## config.mk

```make
export PLATFORM = ihp-sg13g2
export DESIGN_NAME = cabac_bae_bits_ctrl_flat
export DESIGN_NICKNAME = d
export VERILOG_FILES = /design/src/rtl/cabac_bae_bits_ctrl_if.sv /design/src/rtl/cabac_bae_bits_ctrl.sv /design/src/flat_wrapper.sv
export SDC_FILE = /design/constraint.sdc
export NUM_CORES = 1
export LEC_CHECK = 0
export ABC_AREA = 1
export BUFFER_PORTS_ARGS = -buffer_cell sg13g2_buf_2
export CORE_ASPECT_RATIO = 1.2
export CORE_MARGIN = 22
export CORE_UTILIZATION = 62
export CTS_BUF_LIST = sg13g2_buf_2
export DETAILED_ROUTE_END_ITERATION = 7
export GPL_TIMING_DRIVEN = 0
export PLACE_DENSITY_LB_ADDON = 0.08
export SKIP_LAST_GASP = 1
export SLEW_MARGIN = 20
export SYNTH_ARGS = -nofsm -noshare
export SYNTH_HDL_FRONTEND = slang
export SYNTH_SLANG_ARGS = --single-unit
```

## constraint.sdc

```tcl
create_clock -name clk -period 3.55 [get_ports clk]
set_input_delay 1.065 -clock clk [delete_from_list [all_inputs] [get_ports clk]]
set_output_delay 1.065 -clock clk [all_outputs]
set_load 0.005 [all_outputs]
```

## src/rtl/cabac_bae_bits_ctrl_if.sv

```systemverilog
// cabac_bae_bits_ctrl_if: beat input and byte output handshake bundle of the BAE bit-output controller
interface cabac_bae_bits_ctrl_if;
   logic       in_valid;
   logic       in_ready;
   logic [2:0] bits_num;
   logic [4:0] bits;
   logic       carry;
   logic       flush;
   logic       out_valid;
   logic [7:0] out_byte;
   logic       out_ready;
   logic       done;
   logic       err;
   modport master (output in_valid, bits_num, bits, carry, flush, out_ready,
                   input  in_ready, out_valid, out_byte, done, err);
   modport slave  (input  in_valid, bits_num, bits, carry, flush, out_ready,
                   output in_ready, out_valid, out_byte, done, err);
endinterface

```

## src/rtl/cabac_bae_bits_ctrl.sv

```systemverilog
// cabac_bae_bits_ctrl: resolves BAE carries into buffered byte + 0xFF run and emits packed bytes
// Optional macro CABAC_BAE_BITS_ERR_EN enables the sticky protocol error flag.
module cabac_bae_bits_ctrl #(
   parameter int FF_CNT_W = 16
) (
   input logic                  clk,
   input logic                  rst_n,
   cabac_bae_bits_ctrl_if.slave s
);
   typedef enum logic [2:0] {IDLE, EMIT_BUF, EMIT_RUN, LOAD, FLUSH_LAST} state_t;
   state_t              state;
   logic [6:0]          partial, np;
   logic [2:0]          part_cnt, n;
   logic [7:0]          buf_byte, nxt_byte, mask, cp, pad, cb;
   logic [4:0]          bmask;
   logic [15:0]         cat;
   logic [3:0]          tot, sh;
   logic [FF_CNT_W-1:0] ff_cnt;
   logic                buf_vld, run_carry, flushing, fdrain, has_last;
   logic                ovf, cmp, rc_n, take, fstep, run_end, fin, ff_full;
   assign s.in_ready = (state == IDLE) && !flushing;
   // Beat datapath: carry into the partial bits, append new bits, extract a completed byte
   always_comb begin
      n = (s.bits_num > 3'd5) ? 3'd5 : s.bits_num;
      mask = (8'd1 << part_cnt) - 8'd1;
      ovf = s.carry && (({1'b0, partial} & mask) == mask);
      cp = s.carry ? (({1'b0, partial} + 8'd1) & mask) : {1'b0, partial};
      bmask = 5'((6'd1 << n) - 6'd1);
      cat = ({8'd0, cp} << n) | {11'd0, s.bits & bmask};
      tot = {1'b0, part_cnt} + {1'b0, n};
      cmp = tot >= 4'd8;
      sh = cmp ? tot - 4'd8 : 4'd0;
      cb = 8'(cat >> sh);
      np = cmp ? 7'(cat & ((16'd1 << sh) - 16'd1)) : cat[6:0];
      rc_n = run_carry | ovf;
      pad = {1'b0, partial} << (4'd8 - {1'b0, part_cnt});
      take = (state == IDLE) && !flushing && s.in_valid;
      fstep = (state == IDLE) && (flushing || (s.flush && !s.in_valid));
      ff_full = &ff_cnt;
      run_end = (state == EMIT_BUF) ? (ff_cnt == '0) : (ff_cnt == FF_CNT_W'(1));
      fin = (fstep && part_cnt == 3'd0 && !buf_vld) ||
            (s.out_ready && ((state == FLUSH_LAST) ||
             ((state == EMIT_BUF || state == EMIT_RUN) && run_end && fdrain && !has_last)));
   end
   // Control FSM: absorb beats, emit buffered byte and run, reload or finish a flush
   always_ff @(posedge clk or negedge rst_n) begin
      if (!rst_n) begin
         state       <= IDLE;
         partial     <= '0;
         part_cnt    <= '0;
         buf_byte    <= '0;
         nxt_byte    <= '0;
         buf_vld     <= 1'b0;
         ff_cnt      <= '0;
         run_carry   <= 1'b0;
         flushing    <= 1'b0;
         fdrain      <= 1'b0;
         has_last    <= 1'b0;
         s.out_valid <= 1'b0;
         s.out_byte  <= '0;
         s.done      <= 1'b0;
      end else begin
         s.done <= fin;
         case (state)
            IDLE: begin
               if (fstep) begin
                  flushing    <= 1'b1;
                  fdrain      <= 1'b1;
                  partial     <= '0;
                  part_cnt    <= '0;
                  has_last    <= buf_vld && part_cnt != 3'd0;
                  nxt_byte    <= pad;
                  if (!buf_vld) buf_byte <= pad;
                  state       <= EMIT_BUF;
                  s.out_valid <= 1'b1;
                  s.out_byte  <= buf_vld ? buf_byte + {7'd0, run_carry} : pad;
               end else if (take) begin
                  partial   <= np;
                  part_cnt  <= cmp ? sh[2:0] : tot[2:0];
                  run_carry <= rc_n;
                  flushing  <= s.flush;
                  if (cmp && !buf_vld) begin
                     buf_byte <= cb;
                     buf_vld  <= 1'b1;
                  end else if (cmp && cb == 8'hFF && !rc_n) begin
                     ff_cnt <= ff_full ? ff_cnt : ff_cnt + FF_CNT_W'(1);
                  end else if (cmp) begin
                     nxt_byte    <= cb;
                     state       <= EMIT_BUF;
                     s.out_valid <= 1'b1;
                     s.out_byte  <= buf_byte + {7'd0, rc_n};
                  end
               end
            end
            EMIT_BUF, EMIT_RUN: begin
               if (s.out_ready) begin
                  if (state == EMIT_RUN) ff_cnt <= ff_cnt - FF_CNT_W'(1);
                  if (!run_end) begin
                     state      <= EMIT_RUN;
                     s.out_byte <= run_carry ? 8'h00 : 8'hFF;
                  end else if (!fdrain) begin
                     state       <= LOAD;
                     s.out_valid <= 1'b0;
                  end else begin
                     state      <= FLUSH_LAST;
                     s.out_byte <= nxt_byte;
                  end
               end
            end
            LOAD: begin
               buf_byte  <= nxt_byte;
               run_carry <= 1'b0;
               state     <= IDLE;
            end
            default: ;
         endcase
         if (fin) begin
            state       <= IDLE;
            partial     <= '0;
            part_cnt    <= '0;
            buf_byte    <= '0;
            buf_vld     <= 1'b0;
            ff_cnt      <= '0;
            run_carry   <= 1'b0;
            flushing    <= 1'b0;
            fdrain      <= 1'b0;
            has_last    <= 1'b0;
            s.out_valid <= 1'b0;
            s.out_byte  <= '0;
         end
      end
   end
`ifdef CABAC_BAE_BITS_ERR_EN
   // Sticky error on double/orphan carry overflow, oversized beat or run counter saturation
   always_ff @(posedge clk or negedge rst_n) begin
      if (!rst_n) s.err <= 1'b0;
      else if (take && (s.bits_num > 3'd5 || (ovf && (run_carry || !buf_vld)) ||
                        (cmp && buf_vld && cb == 8'hFF && !rc_n && ff_full))) s.err <= 1'b1;
   end
`else
   assign s.err = 1'b0;
`endif
endmodule

```

## src/flat_wrapper.sv

```systemverilog
// flat-port wrapper written by rule: the top's interface ports become plain ports
module cabac_bae_bits_ctrl_flat 
#(
   parameter int FF_CNT_W = 16
)
  (clk, rst_n, s_in_valid, s_bits_num, s_bits, s_carry, s_flush, s_out_ready, s_in_ready, s_out_valid, s_out_byte, s_done, s_err);
  cabac_bae_bits_ctrl_if s_i ();
  input logic clk;
  input logic rst_n;
  input wire logic [$bits(s_i.in_valid)-1:0] s_in_valid;
  input wire logic [$bits(s_i.bits_num)-1:0] s_bits_num;
  input wire logic [$bits(s_i.bits)-1:0] s_bits;
  input wire logic [$bits(s_i.carry)-1:0] s_carry;
  input wire logic [$bits(s_i.flush)-1:0] s_flush;
  input wire logic [$bits(s_i.out_ready)-1:0] s_out_ready;
  output wire logic [$bits(s_i.in_ready)-1:0] s_in_ready;
  output wire logic [$bits(s_i.out_valid)-1:0] s_out_valid;
  output wire logic [$bits(s_i.out_byte)-1:0] s_out_byte;
  output wire logic [$bits(s_i.done)-1:0] s_done;
  output wire logic [$bits(s_i.err)-1:0] s_err;
  assign s_i.in_valid = s_in_valid;
  assign s_i.bits_num = s_bits_num;
  assign s_i.bits = s_bits;
  assign s_i.carry = s_carry;
  assign s_i.flush = s_flush;
  assign s_i.out_ready = s_out_ready;
  assign s_in_ready = s_i.in_ready;
  assign s_out_valid = s_i.out_valid;
  assign s_out_byte = s_i.out_byte;
  assign s_done = s_i.done;
  assign s_err = s_i.err;
  cabac_bae_bits_ctrl #(.FF_CNT_W(FF_CNT_W)) u_core (.clk(clk), .rst_n(rst_n), .s(s_i));
endmodule
```

==> reports/metrics.csv, run 1 <==
metric,value,unit
status,"complete, but fails checks",
failed_checks,fanout limit,
std_cell_rows,35,
tritoncts_num_sinks,60,
holdCritPathClass,reg2reg,
worstHoldStart,u_core.s.out_byte[7],
synth.distinct_cells,37,
hold_viol,0,
worst_path_largest_cell_delay,160,ps
insertedDiodeCount,0,
worst_slack_after_detailed_placement,-464.1,ps
io_buffers,22,
metal4_usage,1.445,%
worst_setup_hold_path_clk_slew,50,ps
cts_tree,done,
synth_nets,835,
die_area,28070,sq um
post_drt_wl_per_cell,23.10,um
post_synth_instance_area,9444,sq um
dr.first_iter.drc_count,431,
total_power,3.992,mW
root_buffer,sg13g2_buf_2,
antenna_left,0,
power.density_cell_area,392.7,nW/um^2
worst_r2r_path_depth,23,
core_area,14860,sq um
mostFrequentLayoutCells,"177 x sg13g2_nand2_1, 95 x sg13g2_inv_1, 93 x sg13g2_nand3_1, 84 x sg13g2_o21ai_1, 79 x sg13g2_nor2_1",
tritoncts.num_buffers,17,
ys_seq_area_share,31.12,%
timing.rr.end,u_core.ff_cnt[1],
route.vias.total,5918,
worstSkewPairLatency,320,ps
totalNegativeSetupSlack,0,ps
clock_tree.htree_level_count,4,
worstHoldPathCells,2,
number_of_global_route_vias_before_repair,5533,
synthFlopType,sg13g2_dfrbpq_1,
worst_path_max_delay_cell,sg13g2_buf_1,
tap-cell-count,0,
detail_route.first_pass.iterations,5,
drv_fanout,1,
io_pins,26,
metal2_usage_grt,26.99,%
routed_via_density,6.503,
routed_wirelength,21020,um
timing.reg2reg.setup_slack,630,ps
max-vdd-ir-drop,0.007753,V
final_critical_path_setup_slack,143.4,ps
ys_ff_latch,60,
timing.rr.start,u_core.part_cnt[1],
cp.required,3750,ps
grt_overflow,0,
maxSlewHeadroom,83.01,%
grt_util_all_layers,10.43,%
worst_ep_arrival_time,3600,ps
flow.area_growth_from_synthesis,7.628,%
finalWeightedCongestion,0.5477,
critical_path_class,in2reg,
final_core_utilization,68.40,%
hold-path-endpoint,u_core.s.out_byte[7],
initial_standard_cell_utilization_of_the_core,63.55,%
setup-violations-final,0,
hpwl_after_dpl,17200,um
critical_path_fanout_max,8,
pin_count_of_the_biggest_net_entering_global_routing,17,
finalHoldWorstSlack,289.5,ps
chipWidth,156.7,um
final-max-slew-violation-count,0,
timing.critical_path.to_type,flop,
worst-path-buf-inv,9,
postSynthAreaPerCell,11.50,sq um
global_route.usage.metal3,14.96,%
dieHeight,179.2,um
final_period_minus_worst_setup_slack,3407,ps
clock_path_buffers,2,
cts_hold_repair.buffers,0,
p_leak,324.6,nW
finClkSkew,16.77,ps
gr-max-usage-layer,Metal2,
path_common_cell,sg13g2_nand2_2,
layout-drive-gt1-share,11.54,%
final_stage_net_count,922,
achievable-frequency,293.5,MHz
layout_commonest_cell,sg13g2_nand2_1,
post-route-period-util,95.96,%
ys_warn_count,1,
max_slew.worst_pin.slew,425.9,ps
grt_antenna_before_repair,0,
cpLargestDelayFamily,simple AND/OR/NAND/NOR gates,
post_detailed_route_drc_marker_count,0,
netlist_instances,821,
start_kind,primary input,
maxCapViolations,0,
grt_first_pass_wirelength,33750,um
## report_power, final
| group | internal, mW | switching, mW |
|---|---|---|
| Combinational | 0.797 | 1.44 |
| Sequential | 1.36 | 0.140 |
| Clock | 0.0961 | 0.163 |
## layout make-up
type                            instances  area, sq um
Buffer                                 35        372.0
Clock buffer                           17        154.2
Clock inverter                          4        21.77
Fill cell                             850         4696
Inverter                               94        531.6
Multi-Input combinational cell        631         5594
Sequential cell                        60         2939
Tie cell                                1        7.258
Timing Repair Buffer                   68        544.3
## synth_stat cells, types with 2 or more instances
cell / n / area, sq um
sg13g2_a21o_1: 9 / 114.3
sg13g2_a21oi_1: 53 / 480.8
sg13g2_a221oi_1: 7 / 101.6
sg13g2_a22oi_1: 8 / 86.79
sg13g2_and2_1: 3 / 27.22
sg13g2_and3_1: 2 / 25.40
sg13g2_and4_1: 2 / 29.03
sg13g2_buf_1: 18 / 130.6
sg13g2_buf_2: 10 / 90.72
sg13g2_buf_4: 4 / 58.06
sg13g2_buf_8: 2 / 47.17
sg13g2_dfrbpq_1: 60 / 2939
sg13g2_inv_1: 91 / 495.3
sg13g2_nand2_1: 177 / 1285
sg13g2_nand2_2: 31 / 337.5
sg13g2_nand2b_1: 15 / 136.1
sg13g2_nand3_1: 93 / 843.7
sg13g2_nand3b_1: 2 / 25.40
sg13g2_nand4_1: 15 / 163.3
sg13g2_nor2_1: 79 / 573.4
sg13g2_nor2_2: 4 / 43.55
sg13g2_nor2b_1: 6 / 54.43
sg13g2_nor3_1: 17 / 154.2
sg13g2_nor3_2: 2 / 32.66
sg13g2_nor4_1: 3 / 32.66
sg13g2_o21ai_1: 84 / 762.0
sg13g2_xnor2_1: 13 / 188.7
sg13g2_xor2_1: 2 / 29.03
## metal layers
layer,share of wire [%],wire [um]
Metal3,40,8494
Metal5,0,0
Metal4,10,2137
Metal2,49,10390
## kinds of logic (layout without fill, tap and decap cells)
family          count (synthesis)  in the layout  synth area share, %
compound gates                162            162                16.52
mux                             1              1               0.1921
buf+inv                       129            218                9.568
other cells                     1              1              0.07685
simple gates                  453            453                40.21
xor+xnor                       15             15                2.306
flops                          60             60                31.12
## flip-flops by register name (all words and copies together), names as in the netlist
name	count
u_core.state	3
u_core.buf_byte	8
u_core.fdrain	1
u_core.run_carry	1
u_core.buf_vld	1
u_core.part_cnt	3
u_core.nxt_byte	8
u_core.s.out_valid	1
u_core.ff_cnt	16
u_core.has_last	1
u_core.s.done	1
u_core.s.out_byte	8
u_core.flushing	1
u_core.partial	7
## repair_timing
action	CTS	global route
endpoints found under the setup margin	8	15
pin swaps	0	1
setup buffers	0	7
resized for setup	2	4
## metrics by stage
stage,instances,instance area (sq um)
2_1_floorplan,821,9444
3_3_place_gp,843,9644
3_5_place_dp,882,9927
4_1_cts,903,10110
5_1_grt,910,10160
6_report,910,10160
## how the worst max path moves through the flow
stage	cells past startpoint	endpoint	startpoint
floorplan	23	u_core.ff_cnt[7]	s_bits_num[2]
global placement	19	u_core.ff_cnt[0]	s_carry
detailed placement	25	u_core.ff_cnt[1]	s_bits_num[2]
CTS	25	u_core.ff_cnt[1]	s_bits_num[2]
global route	25	u_core.ff_cnt[1]	s_bits_num[2]
finish	25	u_core.ff_cnt[1]	s_bits_num[2]
## worst reg2reg max path: stages, from the launching register on
cell and delay, ps:
sg13g2_dfrbpq_1 190, sg13g2_buf_2 90, sg13g2_buf_1 180, sg13g2_nand2_1 130
sg13g2_inv_1 120, sg13g2_nor2_1 60, sg13g2_inv_1 30, sg13g2_nand3_1 130
sg13g2_a21oi_1 190, sg13g2_nor2_1 80, sg13g2_o21ai_1 240, sg13g2_nand2_1 120
sg13g2_a21oi_1 100, sg13g2_nand3b_1 90, sg13g2_nor2b_1 150, sg13g2_nand2_2 70
sg13g2_nor2_2 100, sg13g2_nand3_1 110, sg13g2_nand2_2 110, sg13g2_nand2_2 120
sg13g2_buf_8 120, sg13g2_buf_2 140, sg13g2_nand2_2 60, sg13g2_nand2_2 50
Note: power is estimated with default switching activity, not from simulation.
==> run 2: changes to the inputs <==
--- a/config.mk
+++ b/config.mk
@@ -10,5 +10,5 @@
 export CORE_ASPECT_RATIO = 1.2
 export CORE_MARGIN = 22
-export CORE_UTILIZATION = 62
+export CORE_UTILIZATION = 58
 export CTS_BUF_LIST = sg13g2_buf_2
 export DETAILED_ROUTE_END_ITERATION = 7
==> constraint.sdc (replaced) <==
create_clock -name clk -period 3.55 [get_ports clk]
set_input_delay 0.1775 -clock clk [delete_from_list [all_inputs] [get_ports clk]]
set_output_delay 0.1775 -clock clk [all_outputs]
set_load 0.005 [all_outputs]
==> reports/metrics.csv, run 2 (synthesized netlist as in run 1, its figures left out) <==
metric,value,unit,change
critical_path_class,reg2reg,,
critical_path_fanout_max,8,,unchanged
number_of_global_route_vias_before_repair,5448,,-1.5%
worst_setup_hold_path_clk_slew,60,ps,about the same
layout_commonest_cell,sg13g2_nand2_1,,
achievable-frequency,333.3,MHz,+14%
insertedDiodeCount,0,,unchanged
clock_path_buffers,2,,unchanged
hold_viol,0,,unchanged
finalWeightedCongestion,0.5064,,-7.5%
power.density_cell_area,390.3,nW/um^2,-0.62%
cts_hold_repair.buffers,0,,unchanged
final-max-slew-violation-count,0,,unchanged
post_cts_resized,0,,-2
dr.first_iter.drc_count,442,,+2.6%
global_route.usage.metal3,14.08,%,-0.88 points
metal4WireLength,1827,um,-15%
worst_path_largest_cell_delay,200,ps,+40 ps
route.vias.total,5896,,-0.37%
pin_count_of_the_biggest_net_entering_global_routing,17,,unchanged
routed_via_density,6.522,,+0.29%
p_leak,389.6,nW,+20%
timing.rr.start,u_core.part_cnt[1],,
mostFrequentLayoutCells,"177 x sg13g2_nand2_1, 95 x sg13g2_inv_1, 93 x sg13g2_nand3_1, 84 x sg13g2_o21ai_1, 79 x sg13g2_nor2_1",,
setup-violations-final,0,,unchanged
worst_ep_arrival_time,3220,ps,-380 ps
drv_fanout,1,,unchanged
biggest_register,u_core.ff_cnt,,
max_slew.worst_pin.slew,424.6,ps,-1.266 ps
worstHoldStart,s_flush,,
final_period_minus_worst_setup_slack,3001,ps,-405.9 ps
nFillCells,902,,+6.1%
metal4_usage,0.4043,%,-1.0 points
layout-drive-gt1-share,10.95,%,-0.59 points
flow.area_growth_from_synthesis,7.051,%,
path_common_cell,sg13g2_nand2_2,,
worst_slack_after_detailed_placement,400.3,ps,+864.4 ps
cts_post_setup_buffers_inserted,0,,unchanged
tritoncts_num_sinks,60,,unchanged
final_critical_path_setup_slack,549.3,ps,+405.9 ps
metal2_usage_grt,25.03,%,-2.0 points
metal2Wirelength,10120,um,-2.6%
finClkSkew,12.96,ps,-3.818 ps
worstSkewPairLatency,330,ps,about the same
grt_setup_unrepaired,false,,
post-route-period-util,84.53,%,-11 points
detail_route.first_pass.iterations,5,,unchanged
initial_standard_cell_utilization_of_the_core,59.75,%,-3.8 points
grt_first_pass_wirelength,32890,um,-2.5%
final_stage_net_count,916,,-0.65%
grt_antenna_before_repair,0,,unchanged
gr-max-usage-layer,Metal2,,
status,"complete, but fails checks",,
chipWidth,160.5,um,+2.4%
clock_tree.htree_level_count,4,,unchanged
maxCapViolations,0,,unchanged
grt_util_all_layers,9.527,%,-0.91 points
die_area,29490,sq um,+5.1%
metal3RoutedLength,8770,um,+3.2%
worst_path_max_delay_cell,sg13g2_buf_1,,
totalNegativeSetupSlack,0,ps,unchanged
post_detailed_route_drc_marker_count,0,,unchanged
io_buffers,22,,unchanged
io_pins,26,,unchanged
timing.critical_path.to_type,flop,,
largest_register_ff_count,16,,unchanged
failed_checks,fanout limit,,
cts_tree,done,,
std_cell_rows,36,,+2.9%
tap-cell-count,0,,unchanged
critPathLaunch,u_core.part_cnt[1],,
cp.required,3770,ps,+20 ps
hpwl_after_dpl,16730,um,-2.8%
max-vdd-ir-drop,0.007405,V,-4.5%
grt_overflow,0,,unchanged
routed_wirelength,20770,um,-1.2%
antenna_left,0,,unchanged
holdCritPathClass,in2reg,,
dieHeight,183.8,um,+2.6%
start_kind,flop,,
maxSlewHeadroom,83.06,%,about the same
root_buffer,sg13g2_buf_2,,
tritoncts.num_buffers,17,,unchanged
core_area,15810,sq um,+6.4%
post_drt_wl_per_cell,22.98,um,-0.54%
## run 2: cell count changes in the layout (fill, tap and decap cells not counted), sizes merged
| cell | delta |
|---|---|
| buf | -6 |
## run 2: path summary, 6_finish.rpt
path	to	slack, ps	cells after the start
max	u_core.ff_cnt[2]	550	25
max in group asynchronous	u_core.nxt_byte[4]	2780	4
max reg2reg	u_core.ff_cnt[2]	550	25
min in group asynchronous	u_core.part_cnt[1]	420	3
min reg2reg	u_core.s.out_byte[1]	290	2
min	u_core.flushing	100	3
## run 2: cell type report
class | instances | area (sq um) | area share (%)
Inverter | 94 | 531.6 | 5.258
Timing Repair Buffer | 62 | 489.9 | 4.846
Clock inverter | 4 | 21.77 | 0.2154
Sequential cell | 60 | 2939 | 29.07
Clock buffer | 17 | 154.2 | 1.525
Buffer | 35 | 372.0 | 3.679
Tie cell | 1 | 7.258 | 0.07179
Multi-Input combinational cell | 631 | 5594 | 55.33
## run 2: metrics by stage
step	utilization (%)	cell area, sq um	power, mW	instances	hold slack (ps)
floorplan	-	9444	3.040	821	273.9
global placement	61.01	9644	3.535	843	275.3
detailed placement	62.84	9934	3.665	883	277.6
CTS	63.96	10110	3.930	904	80.51
global route	63.96	10110	4.250	904	70.83
finish	63.96	10110	3.946	904	100.9
## run 2: power breakdown
part	switching, mW	total, mW	internal [mW]
combinational	1.42	2.19	0.777
sequential	0.135	1.49	1.36
clock	0.163	0.260	0.0962
total	1.72	3.95	2.23
## run 2: layer usage
metal	part of all wire [%]	vias up
Metal1	-	2912
Metal2	49	2655
Metal3	42	314
Metal4	8.8	15
Metal5	0.26	-
## run 2: critical path, delay by kind of cell (launching register included)
kind                      cells  cell delay [ps]
AOI/OAI and AO/OA             4              410
DFF                           1              180
and+or+nand+nor              11             1010
buffers and inverters         9             1140
xor gates and xnor gates      1              180
==> run 3: changes to the inputs <==
clock period = 2.8 ns   (was 3.55 ns; I/O delays follow)
==> reports/metrics.csv, run 3 (synthesized netlist as in run 1, its figures left out) <==
metric,value,unit,change
status,"complete, but fails checks",,
failed_checks,fanout limit,,
detail_route.first_pass.iterations,4,,-1
critical_path_fanout_max,8,,unchanged
post-route-period-util,93.04,%,+8.5 points
insertedDiodeCount,0,,unchanged
finClkSkew,16.73,ps,+3.771 ps
metal3RoutedLength,8827,um,+0.65%
worst_setup_hold_path_clk_slew,70,ps,about the same
number_of_global_route_vias_before_repair,5453,,+0.092%
metal2Wirelength,10510,um,+3.8%
worst_path_max_delay_cell,sg13g2_o21ai_1,,
clock_tree.htree_level_count,4,,unchanged
grt_overflow,0,,unchanged
layout_commonest_cell,sg13g2_nand2_1,,
antenna_left,0,,unchanged
path_common_cell,sg13g2_nand2_2,,
post_detailed_route_drc_marker_count,0,,unchanged
die_area,29490,sq um,unchanged
worst_path_largest_cell_delay,210,ps,about the same
biggest_register,u_core.ff_cnt,,
grt_setup_unrepaired,true,,
std_cell_rows,36,,unchanged
maxSlewHeadroom,84.79,%,+1.7 points
metal4_usage,0.4043,%,unchanged
holdCritPathClass,in2reg,,
dieHeight,183.8,um,unchanged
drv_fanout,1,,unchanged
layout-drive-gt1-share,12.09,%,+1.1 points
largest_register_ff_count,16,,unchanged
finalWeightedCongestion,0.5064,,unchanged
initial_standard_cell_utilization_of_the_core,59.75,%,unchanged
maxCapViolations,0,,unchanged
chipWidth,160.5,um,unchanged
tap-cell-count,0,,unchanged
route.vias.total,5909,,+0.22%
routed_via_density,6.437,,-1.3%
cp.required,3020,ps,-750 ps
routed_wirelength,21060,um,+1.4%
hold_viol,0,,unchanged
setup-violations-final,0,,unchanged
worst_ep_arrival_time,2820,ps,-400 ps
pin_count_of_the_biggest_net_entering_global_routing,17,,unchanged
nFillCells,900,,-0.22%
tritoncts_num_sinks,60,,unchanged
critical_path_class,reg2reg,,
placement.cell_area,9934,sq um,unchanged
worst-path-buf-inv,6,,-3
flow.area_growth_from_synthesis,8.569,%,
metal2_usage_grt,25.05,%,about the same
final_stage_net_count,930,,+1.5%
worstSkewPairLatency,330,ps,about the same
tritoncts.num_buffers,17,,unchanged
final_period_minus_worst_setup_slack,2605,ps,-395.6 ps
max_slew.worst_pin.slew,381.5,ps,-43.16 ps
hpwl_after_dpl,16730,um,unchanged
start_kind,flop,,
grt_antenna_before_repair,0,,unchanged
cts_hold_repair.buffers,0,,unchanged
metal4WireLength,1691,um,-7.4%
max-vdd-ir-drop,0.009074,V,+23%
final_cell_area,10250,sq um,+1.4%
multi_input_gate_area_in_the_final_layout,5610,sq um,+0.29%
finalHoldWorstSlack,66.45,ps,-34.43 ps
mostFrequentLayoutCells,"176 x sg13g2_nand2_1, 95 x sg13g2_inv_1, 93 x sg13g2_nand3_1, 84 x sg13g2_o21ai_1, 77 x sg13g2_nor2_1",,
clock_path_buffers,2,,unchanged
grt_first_pass_wirelength,32920,um,about the same
critical_path.cell_chain,"buf_2, buf_2, nand2_1, inv_1, nor2_1, inv_1, nand3_1, a21oi_2, nor2_1, o21ai_1, nand2_1, a21oi_1, nand3b_1, nor2b_1, nand2_2, nor2_2, nand3_1, nand2_2, nand2_2, buf_8, buf_2, nand2_2, nand2_2",,
timing.critical_path.to_type,flop,,
core_area,15810,sq um,unchanged
io_pins,26,,unchanged
p_leak,381.8,nW,-2.0%
final-max-slew-violation-count,0,,unchanged
gr-max-usage-layer,Metal2,,
grt_util_all_layers,9.533,%,about the same
dr.first_iter.drc_count,440,,-0.45%
power.density_cell_area,496.7,nW/um^2,+27%
io_buffers,22,,unchanged
seq_area,2939,sq um,unchanged
root_buffer,sg13g2_buf_2,,
global_route.usage.metal3,14.09,%,about the same
post_drt_wl_per_cell,22.94,um,-0.16%
cts_tree,done,,
achievable-frequency,383.9,MHz,+15%
cpLargestDelayFamily,simple AND/OR/NAND/NOR gates,,
## run 3: changes by cell type in the layout (fill, tap and decap cells not counted), moves of 2 or more
cell / delta
sg13g2_buf_2: +6
sg13g2_buf_4: +2
sg13g2_nor2_2: +2
sg13g2_buf_1: +6
sg13g2_nor2_1: -2
## run 3: timing repair
item,4_1_cts,5_1_grt
endpoints found under the setup margin,8,32
endpoints found under the hold margin,0,0
gates resized for setup,3,8
pin swaps,0,6
cloned,0,0
setup buffers,0,14
## run 3: worst paths after layout
path	from	endpoint	slack, ps	cells past startpoint
max	u_core.part_cnt[1]	u_core.ff_cnt[7]	190	23
min	s_flush	u_core.flushing	70	3
max reg2reg	u_core.part_cnt[1]	u_core.ff_cnt[7]	190	23
min reg2reg	u_core.s.out_byte[1]	u_core.s.out_byte[1]	290	2
max in group asynchronous	rst_n	u_core.nxt_byte[0]	2050	4
min in group asynchronous	rst_n	u_core.part_cnt[1]	390	3
## run 3: report_power, final
group	internal (mW)	total [mW]	switching, mW
clock network	0.122	0.330	0.207
registers	1.72	1.89	0.172
logic	1.04	2.87	1.83
total	2.88	5.09	2.21
## run 3: layer usage
metal | share of wire [%] | up-vias
Metal4 | 8.0 | 6
Metal2 | 50 | 2673
Metal1 | - | 2943
Metal5 | 0.15 | -
Metal3 | 42 | 287
## run 3: area by class of cell
type                    count  area share (%)
tie cells                   1         0.07078
plain buffers              35           3.628
clock inverters             4          0.2124
multi-input cells         631           54.72
clock buffers              17           1.504
repair buffers             76           6.017
flip-flops and latches     60           28.67
inverters                  94           5.185
## run 3: worst register-to-register path, delay by kind of cell (launching register included)
family / cells / stage delay, ps
buffers and inverters: 6 / 600
flip-flops: 1 / 190
AND/OR/NAND/NOR: 14 / 1280
AO/OA/AOI/OAI: 3 / 420
## run 3: through the flow
stage | setup WS [ps] | utilization (%) | std cells | setup TNS [ps] | total power, mW
3_3_place_gp | 314.3 | 61.01 | 843 | 0 | 4.482
6_report | 194.9 | 64.86 | 918 | 0 | 5.093
3_5_place_dp | -312.2 | 62.84 | 883 | -3708 | 4.647
4_1_cts | 1.627 | 63.99 | 904 | 0 | 4.987
5_1_grt | -20.79 | 64.86 | 918 | -74.39 | 5.481
2_1_floorplan | 770.2 | - | 821 | 0 | 3.854
